The PDK used here is IHP SG13G2 with a modified .lib file: the timing, capacitance and power values were changed, while the .lef, .gds and wire RC files are unchanged. All results below are for the modified .lib, and differ from what the original PDK gives.

--- config.mk ---
export PLATFORM = ihp-sg13g2
export DESIGN_NAME = alu_operand_collector
export DESIGN_NICKNAME = d
export VERILOG_FILES = /design/src/rtl/alu_pkg.sv /design/src/rtl/alu_frame_reg.sv /design/src/rtl/alu_operand_collector.sv
export SDC_FILE = /design/constraint.sdc
export NUM_CORES = 1
export LEC_CHECK = 0
export BUFFER_PORTS_ARGS = -buffer_cell sg13g2_buf_2
export CAP_MARGIN = 20
export CORE_MARGIN = 20
export CORE_UTILIZATION = 50
export CTS_CLUSTER_DIAMETER = 30
export CTS_CLUSTER_SIZE = 7
export DETAILED_ROUTE_END_ITERATION = 12
export GPL_TIMING_DRIVEN = 0
export LIB_FILES = /design/modified/sg13g2_stdcell_typ_1p20V_25C.lib
export PLACE_DENSITY = 0.92
export SYNTH_ARGS = -nofsm -noshare
export SYNTH_HDL_FRONTEND = slang
export SYNTH_HIERARCHICAL = 1
export SYNTH_SLANG_ARGS = --single-unit
export TNS_END_PERCENT = 50
--- constraint.sdc ---
create_clock -name clk -period 0.8 [get_ports clk]
set_input_delay 0.12 -clock clk [delete_from_list [all_inputs] [get_ports clk]]
set_output_delay 0.12 -clock clk [all_outputs]
set_load 0.05 [all_outputs]
--- src/rtl/alu_pkg.sv ---
// alu_pkg: shared collector states, opcode width/count and the ALU opcode set
package alu_pkg;

    localparam int OPW    = 3;
    localparam int OP_CNT = 6;

    typedef enum logic [1:0] {
        GET_OP = 2'd0,
        GET_A  = 2'd1,
        GET_B  = 2'd2,
        ISSUE  = 2'd3
    } state_e;

    typedef enum logic [OPW-1:0] {
        OP_ADD = 3'd0,
        OP_SUB = 3'd1,
        OP_AND = 3'd2,
        OP_OR  = 3'd3,
        OP_XOR = 3'd4,
        OP_SHL = 3'd5
    } alu_op_e;

endpackage

--- src/rtl/alu_frame_reg.sv ---
// alu_frame_reg: opcode / operand A / operand B capture registers with per-field load enables
module alu_frame_reg #(
    parameter int w   = 8,
    parameter int opw = 3
) (
    input  logic           clk,
    input  logic           rst,
    input  logic           i_ld_op,
    input  logic           i_ld_a,
    input  logic           i_ld_b,
    input  logic [w-1:0]   i_d,
    output logic [opw-1:0] o_op,
    output logic [w-1:0]   o_a,
    output logic [w-1:0]   o_b
);

    logic [opw-1:0] r_op;
    logic [w-1:0]   r_a;
    logic [w-1:0]   r_b;

    // each field loads only on its own enable, so fields hold between frames
    always_ff @(posedge clk or negedge rst) begin
        if (!rst) begin
            r_op <= '0;
            r_a  <= '0;
            r_b  <= '0;
        end else begin
            if (i_ld_op) r_op <= i_d[opw-1:0];
            if (i_ld_a)  r_a  <= i_d;
            if (i_ld_b)  r_b  <= i_d;
        end
    end

    assign o_op = r_op;
    assign o_a  = r_a;
    assign o_b  = r_b;

endmodule

--- src/rtl/alu_operand_collector.sv ---
// alu_operand_collector: gathers opcode/A/B stream words into frames for the ALU.
// Optional opcode rejection (err pulse) is enabled by defining ALU_OPCODE_CHECK_EN.
module alu_operand_collector
    import alu_pkg::*;
#(
    parameter int w      = 8,
    parameter int opw    = OPW,
    parameter int op_cnt = OP_CNT
) (
    input  logic           clk,
    input  logic           rst,
    input  logic           valid_in,
    input  logic [w-1:0]   in,
    output logic           ready_in,
    output logic           valid_out,
    input  logic           ready_out,
    output logic [opw-1:0] op,
    output logic [w-1:0]   a,
    output logic [w-1:0]   b,
    output logic [7:0]     frame_cnt,
    output logic           err
);

`ifdef ALU_OPCODE_CHECK_EN
    localparam bit CHECK = 1'b1;
`else
    localparam bit CHECK = 1'b0;
`endif

    localparam logic [opw:0] OP_LIM = op_cnt[opw:0];

    state_e     r_state;
    state_e     w_next;
    logic [7:0] r_frame_cnt;
    logic       r_err;
    logic       w_xfer_in;
    logic       w_xfer_out;
    logic       w_op_ok;
    logic       w_ld_op;
    logic       w_ld_a;
    logic       w_ld_b;

    assign ready_in   = (r_state != ISSUE);
    assign valid_out  = (r_state == ISSUE);
    assign w_xfer_in  = valid_in & ready_in;
    assign w_xfer_out = valid_out & ready_out;
    assign w_op_ok    = !CHECK || ({1'b0, in[opw-1:0]} < OP_LIM);

    // state register
    always_ff @(posedge clk or negedge rst) begin
        if (!rst) r_state <= GET_OP;
        else      r_state <= w_next;
    end

    // next state and field load enables; a rejected opcode is consumed without advancing
    always_comb begin
        w_next  = r_state;
        w_ld_op = 1'b0;
        w_ld_a  = 1'b0;
        w_ld_b  = 1'b0;
        case (r_state)
            GET_OP: if (w_xfer_in && w_op_ok) begin
                w_ld_op = 1'b1;
                w_next  = GET_A;
            end
            GET_A: if (w_xfer_in) begin
                w_ld_a = 1'b1;
                w_next = GET_B;
            end
            GET_B: if (w_xfer_in) begin
                w_ld_b = 1'b1;
                w_next = ISSUE;
            end
            ISSUE: if (w_xfer_out) w_next = GET_OP;
            default: w_next = GET_OP;
        endcase
    end

    // issued-frame counter, wraps naturally at 8 bits
    always_ff @(posedge clk or negedge rst) begin
        if (!rst)            r_frame_cnt <= '0;
        else if (w_xfer_out) r_frame_cnt <= r_frame_cnt + 8'd1;
    end

    // one-cycle pulse after an opcode word is rejected; never set when checking is off
    always_ff @(posedge clk or negedge rst) begin
        if (!rst) r_err <= 1'b0;
        else      r_err <= w_xfer_in && (r_state == GET_OP) && !w_op_ok;
    end

    alu_frame_reg #(.w(w), .opw(opw)) u_frame (
        .clk    (clk),
        .rst    (rst),
        .i_ld_op(w_ld_op),
        .i_ld_a (w_ld_a),
        .i_ld_b (w_ld_b),
        .i_d    (in),
        .o_op   (op),
        .o_a    (a),
        .o_b    (b)
    );

    assign frame_cnt = r_frame_cnt;
    assign err       = r_err;

endmodule
--- ihp-sg13g2_excerpts/config.mk ---
# From ihp-sg13g2/config.mk (excerpt)
# A value set with ?= is a default, which the design's own settings replace.
export DONT_USE_CELLS += \
sg13g2_lgcp_1 \
sg13g2_sighold \
sg13g2_slgcp_1 \
sg13g2_dfrbp_2
export IO_PLACER_V ?= Metal2
export IO_PLACER_H ?= Metal3
export CORE_MARGIN ?= 17.5
export PLACE_DENSITY ?= 0.65
export MIN_ROUTING_LAYER    ?= Metal2
export MAX_ROUTING_LAYER    ?= Metal5
--- ihp-sg13g2_excerpts/tech.lef ---
# From ihp-sg13g2/lef/sg13g2_tech.lef (excerpt)
LAYER Metal2
  TYPE ROUTING ;
  DIRECTION VERTICAL ;
  PITCH 0.48 ;
  WIDTH 0.20 ;
END Metal2
LAYER Metal3
  TYPE ROUTING ;
  DIRECTION HORIZONTAL ;
  PITCH 0.42 ;
  WIDTH 0.20 ;
END Metal3
LAYER Metal4
  TYPE ROUTING ;
  DIRECTION VERTICAL ;
  PITCH 0.48 ;
  WIDTH 0.20 ;
END Metal4
LAYER Metal5
  TYPE ROUTING ;
  DIRECTION HORIZONTAL ;
  PITCH 0.42 ;
  WIDTH 0.20 ;
END Metal5
# From ihp-sg13g2/lef/sg13g2_stdcell.lef (excerpt)
SITE CoreSite
  CLASS CORE ;
  SIZE 0.48 BY 3.78 ;
END CoreSite
--- ihp-sg13g2_excerpts/setRC.tcl ---
# From ihp-sg13g2/setRC.tcl (excerpt)
# kohm/um and pF/um, for estimates until the routed wires are extracted.
set_layer_rc -layer Metal2 -resistance 2.53519E-03 -capacitance 1.69121E-04
set_layer_rc -layer Metal3 -resistance 1.54329E-03 -capacitance 1.82832E-04
set_layer_rc -layer Metal4 -resistance 6.31424E-04 -capacitance 1.66454E-04
set_layer_rc -layer Metal5 -resistance 6.84051E-04 -capacitance 8.57431E-05
set_wire_rc -signal -resistance 2.07259E-03 -capacitance 1.73072E-04
set_wire_rc -clock -resistance 2.48603E-03 -capacitance 1.44812E-04
--- ihp-sg13g2_excerpts/modified/cells.lib ---
/* modified .lib: these are not the original PDK's values */
/* An excerpt, not the whole library; the values are the modified ones that the flow read. Cells:
   for some kinds of gate, the type with the most instances after synthesis. It also covers part of
   the worst setup path after layout. Some of that path's arcs have their delay table, with only the
   index points near the path's slews and loads. Of an arc's conditions, only those that set its
   delay on the path are kept. The other tables are samples, cut to their first index points. Other
   cells, attributes and tables are omitted. */
/* /design/modified/sg13g2_stdcell_typ_1p20V_25C.lib (modified) */
library (sg13g2_stdcell_typ_1p20V_25C) {
  delay_model : table_lookup;
  capacitive_load_unit (1,pf);
  leakage_power_unit : "1pW";
  time_unit : "1ns";
  voltage_unit : "1V";
  nom_voltage : 1.2;
  power_lut_template (POWER_7x7ds1) {
    variable_1 : input_transition_time;
    variable_2 : total_output_net_capacitance;
  }
  lu_table_template (TIMING_DELAY_7x7ds1) {
    variable_1 : input_net_transition;
    variable_2 : total_output_net_capacitance;
  }
  power_lut_template (passive_POWER_7x1ds1) {
    variable_1 : input_transition_time;
  }
  cell (sg13g2_a21o_1) {
    area : 12.7008;
    cell_leakage_power : 166.211;
    pin (X) {
      direction : "output";
      function : "((A1*A2)+B1)";
      timing () {
        related_pin : "A1";
        timing_sense : positive_unate;
        timing_type : combinational;
        cell_rise (TIMING_DELAY_7x7ds1) {
          index_1 ("0.0186, 0.0966, 0.174");
          index_2 ("0.001, 0.0234");
          values ( \
            "0.0718841, 0.134799", \
            "0.103812, 0.166839", \
            "0.12644, 0.190465" \
          );
        }
      }
    }
    pin (A1) {
      direction : "input";
      capacitance : 0.00380461;
    }
    pin (A2) {
      direction : "input";
      capacitance : 0.00393028;
    }
    pin (B1) {
      direction : "input";
      capacitance : 0.00368428;
    }
  }
  cell (sg13g2_and2_1) {
    area : 9.072;
    cell_leakage_power : 199.535;
    pin (X) {
      direction : "output";
      function : "(A*B)";
      timing () {
        related_pin : "B";
        timing_sense : positive_unate;
        timing_type : combinational;
        cell_rise (TIMING_DELAY_7x7ds1) {
          index_1 ("0.0966, 0.174");
          index_2 ("0.001, 0.0234, 0.039");
          values ( \
            "0.0916038, 0.154273, 0.193554", \
            "0.110574, 0.174321, 0.213654" \
          );
        }
      }
    }
    pin (A) {
      direction : "input";
      capacitance : 0.00284767;
    }
    pin (B) {
      direction : "input";
      capacitance : 0.00284045;
    }
  }
  cell (sg13g2_buf_16) {
    area : 45.36;
    cell_leakage_power : 2022.67;
    pin (X) {
      direction : "output";
      function : "A";
      timing () {
        related_pin : "A";
        timing_sense : positive_unate;
        timing_type : combinational;
        cell_rise (TIMING_DELAY_7x7ds1) {
          index_1 ("0.0186, 0.0966, 0.174");
          index_2 ("0.001, 0.3744, 0.624");
          values ( \
            "0.0335818, 0.0779652, 0.104402", \
            "0.056166, 0.101266, 0.127646", \
            "0.0708156, 0.117125, 0.143389" \
          );
        }
      }
    }
    pin (A) {
      direction : "input";
      capacitance : 0.0199484;
    }
  }
  cell (sg13g2_dfrbpq_1) {
    area : 48.9888;
    cell_leakage_power : 765.774;
    pin (Q) {
      direction : "output";
      function : "IQ";
      timing () {
        related_pin : "CLK";
        timing_sense : non_unate;
        timing_type : rising_edge;
        cell_fall (TIMING_DELAY_7x7ds1) {
          index_1 ("0.0186, 0.0966");
          index_2 ("0.001, 0.0234");
          values ( \
            "0.092571, 0.125471", \
            "0.115136, 0.148112" \
          );
        }
      }
    }
    pin (CLK) {
      direction : "input";
      capacitance : 0.0025758;
      internal_power () {
        rise_power (passive_POWER_7x1ds1) {
          index_1 ("0.0186, 0.0966, 0.174");
          values ( \
            "0.00994212, 0.00959445, 0.00961821" \
          );
        }
      }
    }
    pin (D) {
      direction : "input";
      capacitance : 0.00132025;
    }
    pin (RESET_B) {
      direction : "input";
      capacitance : 0.00473059;
    }
    ff (IQ,IQN) {
      clear : "RESET_B'";
      clocked_on : "CLK";
      next_state : "D";
    }
  }
  cell (sg13g2_inv_1) {
    area : 5.4432;
    cell_leakage_power : 91.3546;
    pin (Y) {
      direction : "output";
      function : "!(A)";
      timing () {
        related_pin : "A";
        timing_sense : negative_unate;
        timing_type : combinational;
        cell_rise (TIMING_DELAY_7x7ds1) {
          index_1 ("0.0186, 0.0966");
          index_2 ("0.001, 0.0234");
          values ( \
            "0.0148066, 0.0611258", \
            "0.02868, 0.0917129" \
          );
        }
      }
    }
    pin (A) {
      direction : "input";
      capacitance : 0.00263805;
    }
  }
  cell (sg13g2_mux2_1) {
    area : 18.144;
    cell_leakage_power : 231.559;
    pin (X) {
      direction : "output";
      function : "(!S*A0)+(S*A1)";
      timing () {
        related_pin : "S";
        timing_sense : negative_unate;
        timing_type : combinational;
        when : "(A0 * !A1)";
        cell_fall (TIMING_DELAY_7x7ds1) {
          index_1 ("0.0186, 0.0966, 0.174");
          index_2 ("0.001, 0.0234");
          values ( \
            "0.133063, 0.196497", \
            "0.165112, 0.228477", \
            "0.185535, 0.248787" \
          );
        }
      }
      internal_power () {
        related_pin : "S";
        rise_power (POWER_7x7ds1) {
          index_1 ("0.0186, 0.0966");
          index_2 ("0.001, 0.0234");
          values ( \
            "0.00717065, 0.00747132", \
            "0.00709849, 0.00738392" \
          );
        }
      }
    }
    pin (A0) {
      direction : "input";
      capacitance : 0.00289177;
    }
    pin (A1) {
      direction : "input";
      capacitance : 0.00299999;
    }
    pin (S) {
      direction : "input";
      capacitance : 0.00525232;
    }
  }
  cell (sg13g2_nand2_1) {
    area : 7.2576;
    cell_leakage_power : 86.9328;
    pin (Y) {
      direction : "output";
      function : "!(A*B)";
      timing () {
        related_pin : "A";
        timing_sense : negative_unate;
        timing_type : combinational;
        cell_rise (TIMING_DELAY_7x7ds1) {
          index_1 ("0.0186, 0.0966, 0.174");
          index_2 ("0.001, 0.0234");
          values ( \
            "0.0168113, 0.0642766", \
            "0.0323421, 0.0958396", \
            "0.0400927, 0.120848" \
          );
        }
      }
    }
    pin (A) {
      direction : "input";
      capacitance : 0.00354969;
    }
    pin (B) {
      direction : "input";
      capacitance : 0.00366309;
    }
  }
  cell (sg13g2_nor2b_1) {
    area : 9.072;
    cell_leakage_power : 140.679;
    pin (Y) {
      direction : "output";
      function : "!(A+!B_N)";
      timing () {
        related_pin : "A";
        timing_sense : negative_unate;
        timing_type : combinational;
        cell_rise (TIMING_DELAY_7x7ds1) {
          index_1 ("0.0186, 0.0966");
          index_2 ("0.001, 0.0234");
          values ( \
            "0.0307301, 0.146237", \
            "0.0506811, 0.176923" \
          );
        }
      }
    }
    pin (A) {
      direction : "input";
      capacitance : 0.00342047;
    }
    pin (B_N) {
      direction : "input";
      capacitance : 0.00265114;
    }
  }
  cell (sg13g2_tielo) {
    area : 7.2576;
    cell_leakage_power : 100.656;
    pin (L_LO) {
      direction : "output";
      function : "0";
    }
  }
  cell (sg13g2_xnor2_1) {
    area : 14.5152;
    cell_leakage_power : 336.947;
    pin (Y) {
      direction : "output";
      function : "!(A^B)";
      timing () {
        related_pin : "A";
        timing_sense : non_unate;
        timing_type : combinational;
        cell_rise (TIMING_DELAY_7x7ds1) {
          index_1 ("0.0186, 0.0966, 0.174");
          index_2 ("0.001, 0.0234, 0.039");
          values ( \
            "0.041885, 0.14354, 0.212787", \
            "0.0630921, 0.168309, 0.237837", \
            "0.0762663, 0.189703, 0.259831" \
          );
        }
      }
      internal_power () {
        related_pin : "B";
        rise_power (POWER_7x7ds1) {
          index_1 ("0.0186, 0.0966");
          index_2 ("0.001, 0.0234");
          values ( \
            "0.00596599, 0.0059412", \
            "0.0057131, 0.00583134" \
          );
        }
      }
    }
    pin (A) {
      direction : "input";
      capacitance : 0.0062964;
    }
    pin (B) {
      direction : "input";
      capacitance : 0.00569891;
    }
  }
}
Results with the modified .lib:
The excerpt's cells in the synthesized netlist
Instances and area
  dfrbpq_1: count 29, total area 1420.7 µm²
  mux2_1: count 19, total area 344.7 µm²
  xnor2_1: count 7, total area 101.6 µm²
  nand2_1: count 4, total area 29.0 µm²
  and2_1: count 3, total area 27.2 µm²
  buf_16: count 2, total area 90.7 µm²
  nor2b_1: count 2, total area 18.1 µm²
  inv_1: count 2, total area 10.9 µm²
  a21o_1: count 1, total area 12.7 µm²
  tielo: count 1, total area 7.3 µm²
  other types (9): count 12, total area 132.4 µm²
  total: count 82, total area 2195.4 µm²

Cell delays on the worst setup path of the routed design
Extracted parasitics: loads include the wires, and delays are computed at the effective capacitance, not at the whole load.
Launch
  path type: reg2reg
  launch clock arrival: 0.1298 ns
Arcs
  dfrbpq_1: timing arc CLK -> Q, edge in and out rise -> fall, input wire delay 0.0000 ns, input transition 0.0300 ns, load 0.0233 pF, arc delay 0.1283 ns, arrival at the output 0.2581 ns
  nor2b_1: timing arc A -> Y, edge in and out fall -> rise, input wire delay 0.0004 ns, input transition 0.0466 ns, load 0.0136 pF, arc delay 0.1052 ns, arrival at the output 0.3636 ns
  and2_1: timing arc B -> X, edge in and out rise -> rise, input wire delay 0.0000 ns, input transition 0.1127 ns, load 0.0209 pF, arc delay 0.1512 ns, arrival at the output 0.5149 ns
  buf_16: timing arc A -> X, edge in and out rise -> rise, input wire delay 0.0001 ns, input transition 0.0857 ns, load 0.0570 pF, arc delay 0.0595 ns, arrival at the output 0.5745 ns
  mux2_1: timing arc S -> X, edge in and out rise -> fall, input wire delay 0.0011 ns, input transition 0.0181 ns, load 0.0069 pF, arc delay 0.1495 ns, arrival at the output 0.7251 ns
End of the path
  arrival time: 0.7252 ns
  required time: 0.8544 ns
  setup slack: 0.1293 ns

Results with the modified .lib:
==> metrics.log <==
[metrics] run status: finished, final reports clean
[metrics] 1st-iter DRT viols: 28
[metrics] CTS root buffer: sg13g2_buf_2
[metrics] DRC viols: 0
[metrics] cell-by-cell listing of the critical path: nor2b_1, and2_1, buf_16, mux2_1
[metrics] Synth Register Bits: 29
[metrics] layout filler cell count: 182
[metrics] post-route setup TNS: 0 ps
[metrics] via count of the first global-routing pass: 831
[metrics] Cell Pwr Density: 2010 mW/mm2
[metrics] die outline height: 106 um
[metrics] Core Footprint: roughly 0.0040 mm2
[metrics] pin slew with the least headroom to its limit: 166 ps
[metrics] kind of start point of the critical path: flop
[metrics] Seq/Total Area, Yosys: 0.647
[metrics] count of cells resized by post-cts repair: 0
[metrics] Placer Congestion: 0.497
[metrics] post-CTS setup repair buffer count: 0
[metrics] synthesized area per cell: 26.8 um2
[metrics] critical path type: reg2reg
[metrics] HPWL after DPL: 3160 um
[metrics] max incr delay on CP: 150 ps
[metrics] fraction of layout instances using a drive strength above 1: 0.374
[metrics] Synth Flop Type: sg13g2_dfrbpq_1
[metrics] TAP cells: 0
[metrics] hold buffer count at CTS: 0
[metrics] CP endpoint kind: flop
[metrics] final hold vios: 0
[metrics] library cell with the largest summed area after synthesis: sg13g2_dfrbpq_1
[metrics] antenna violations before repair: 0
[metrics] Rel. slew slack: 0.934
[metrics] final WL: 3980 um
[metrics] Leak: 164 nW
[metrics] count of placed standard cells including taps: 127
[metrics] number of max-slew violations in the final report: 0
[metrics] Final #Nets: 150
[metrics] number of levels in the clock H-tree: 3
[metrics] yosys synthesis warning count: 4
[metrics] gate count of the mapped netlist: 82
[metrics] most area-consuming cells after synthesis: sg13g2_dfrbpq_1, sg13g2_mux2_1, sg13g2_xnor2_1
[metrics] max_cap viols: 0
[metrics] number of buffers inserted by port buffering: 40
[metrics] wire length of the first global-routing pass: 5970 um
[metrics] count of standard-cell rows: 16
[metrics] Crit path buffers/inverters: 1
[metrics] Top-Level Pins: between 40 and 50
[metrics] fraction of the core area covered by cells at the end of the flow: 0.677
[metrics] clock tree from TritonCTS: built
[metrics] Die Span X: ~110 um
[metrics] clock network latency to the later pin of the worst-skew pair: 130 ps
[metrics] unique cell type count in the Yosys netlist: 19
[metrics] top cell type's share of synthesized area: 0.647
[metrics] area growth from synthesis to layout: 22.6%
[metrics] worst-path fanout max: 8
[metrics] Tightest Hold Check Type: in2reg
[metrics] number of max-fanout violations in the final report: 0
[metrics] maximum operating frequency: 1490 MHz
[metrics] count of antenna-violating nets left after detailed routing: 0
[metrics] maximum number of pins on one net before global-route repair: 9
[metrics] Final period util: 0.838
[metrics] number of diodes added for antenna fixing: 0
[metrics] GR Util All Layers: 0.0527
[metrics] clock-pin slew on the worst setup and hold paths: 30 ps
[metrics] Critical Path Slowest Stage Cell: sg13g2_and2_1
[metrics] starting density of the core: 0.552
[metrics] number of clock sinks seen by CTS: 29
[metrics] post-place instance area: 0.00259 mm2
[metrics] Synth Net Count: 94
[metrics] summed area of non-filler cells in the final layout: about 0.0027 mm2
[metrics] required time worst endpoint: roughly 850 ps
[metrics] minimum period implied by the final worst setup slack: ~670 ps
[metrics] crit-path leading delay family: simple AND/OR/NAND/NOR gates
[metrics] post-synthesis instance area: between 0.002 and 0.0025 mm2
[metrics] mean routed wirelength per cell: approximately 29 um
[metrics] maximum buffer depth of the clock tree: 2
[metrics] first drt pass iteration count: 4
[metrics] highest ir drop seen on vdd: 14.8 mV
[metrics] global-route congestion overflow total: 0
[metrics] unrepaired setup endpoints after global routing: no
[metrics] vias post-DR: 763
[metrics] overall die area: 0.0113 mm2
[metrics] number of setup violations in the final report: 0
[metrics] worst clock skew: 5.03 ps
[metrics] final instance count without filler cells: 139
[metrics] data arrival time of the critical path: 730 ps
[metrics] routed vias/inst: 5.49
[metrics] number of buffers created by CTS: 9
metrics by stage:
| stage | hold WS, ps | setup WS [ps] | power [W] |
|---|---|---|---|
| after global routing | 94.9 | 91.2 | 0.00566 |
| after detailed placement | 179 | 76.5 | 0.00502 |
| after floorplan | 178 | 144 | 0.00443 |
| final | 105 | 129 | 0.00542 |
| after global placement | 168 | 107 | 0.00493 |
| after CTS | 99.2 | 128 | 0.00548 |
cell usage after synthesis, types with 2 or more instances:
master,number
sg13g2_dfrbpq_1,29
sg13g2_mux2_1,19
sg13g2_buf_16,2
sg13g2_xnor2_1,7
sg13g2_nand2_1,4
sg13g2_and4_1,2
sg13g2_nand3_1,2
sg13g2_nor2b_1,2
sg13g2_nand4_1,2
sg13g2_and2_1,3
sg13g2_inv_1,2
metal layers:
metal   vias to the layer above  routed length (um)  part of all wire  global-route usage
Metal5                        -                   0                 0                   0
Metal4                        0                   7            0.0018                   0
Metal3                        2                1410              0.35              0.0688
Metal2                      347                2560              0.64               0.153
Metal1                      414                   -                 -                   -
worst paths after layout:
| path | start | end | slack, ps | cells after the start |
|---|---|---|---|---|
| worst max register to register | r_state[0]$_DFFE_PN0P_ | u_frame/o_b[6]$_DFFE_PN0P_ | 130 | 4 |
| worst min-delay path | ready_out | r_state[1]$_DFFE_PN0P_ | 100 | 2 |
| worst min register to register | frame_cnt[7]$_DFFE_PN0P_ | frame_cnt[7]$_DFFE_PN0P_ | 180 | 1 |
| worst max-delay path | r_state[0]$_DFFE_PN0P_ | u_frame/o_b[6]$_DFFE_PN0P_ | 130 | 4 |
| max in group asynchronous | rst | u_frame/o_a[5]$_DFFE_PN0P_ | 360 | 4 |
| min in group asynchronous | rst | u_frame/o_b[6]$_DFFE_PN0P_ | 150 | 2 |
registers in the layout, indices dropped and copies added, names as in the netlist:
signal,flops
frame_cnt,8
u_frame/o_a,8
u_frame/o_b,8
u_frame/o_op,3
r_state,2
report_power, final:
part	internal, W	switching (W)
clock network	0.000124	0.000307
logic	0.000565	0.00153
registers	0.00258	0.000312
layout by cell type (no fill, tap or decap):
master and instances:
sg13g2_a21o_1 1, sg13g2_inv_1 5, sg13g2_buf_1 6, sg13g2_xnor2_1 7, sg13g2_nand3_1 2, sg13g2_a22oi_1 1
sg13g2_tielo 1, sg13g2_nand4_1 2, sg13g2_buf_4 1, sg13g2_nor2b_1 2, sg13g2_nor2_1 1, sg13g2_nand2_1 4
sg13g2_and2_1 3, sg13g2_dfrbpq_1 29, sg13g2_buf_2 49, sg13g2_and4_1 2, sg13g2_a21oi_1 1, sg13g2_xor2_1 1
sg13g2_buf_16 2, sg13g2_mux2_1 19
area by class of cell:
| type | instances | area (um2) | area share |
|---|---|---|---|
| Clock inverter | 3 | 16.3 | 0.00606 |
| Inverter | 2 | 10.9 | 0.00404 |
| Clock buffer | 9 | 81.6 | 0.0303 |
| Buffer | 4 | 112 | 0.0418 |
| Multi-Input combinational cell | 46 | 644 | 0.239 |
| Timing Repair Buffer | 45 | 399 | 0.148 |
| Sequential cell | 29 | 1420 | 0.528 |
| Tie cell | 1 | 7.26 | 0.00270 |
logic make-up after synthesis:
logic type                Yosys count  synth area share
xor gates and xnor gates            8            0.0529
buffers and inverters               6            0.0562
DFF                                29             0.647
AOI/OAI and AO/OA                   3            0.0149
muxes                              19             0.157
and+or+nand+nor                    16            0.0686
other                               1           0.00331
Power figures use the tool's default switching activity.
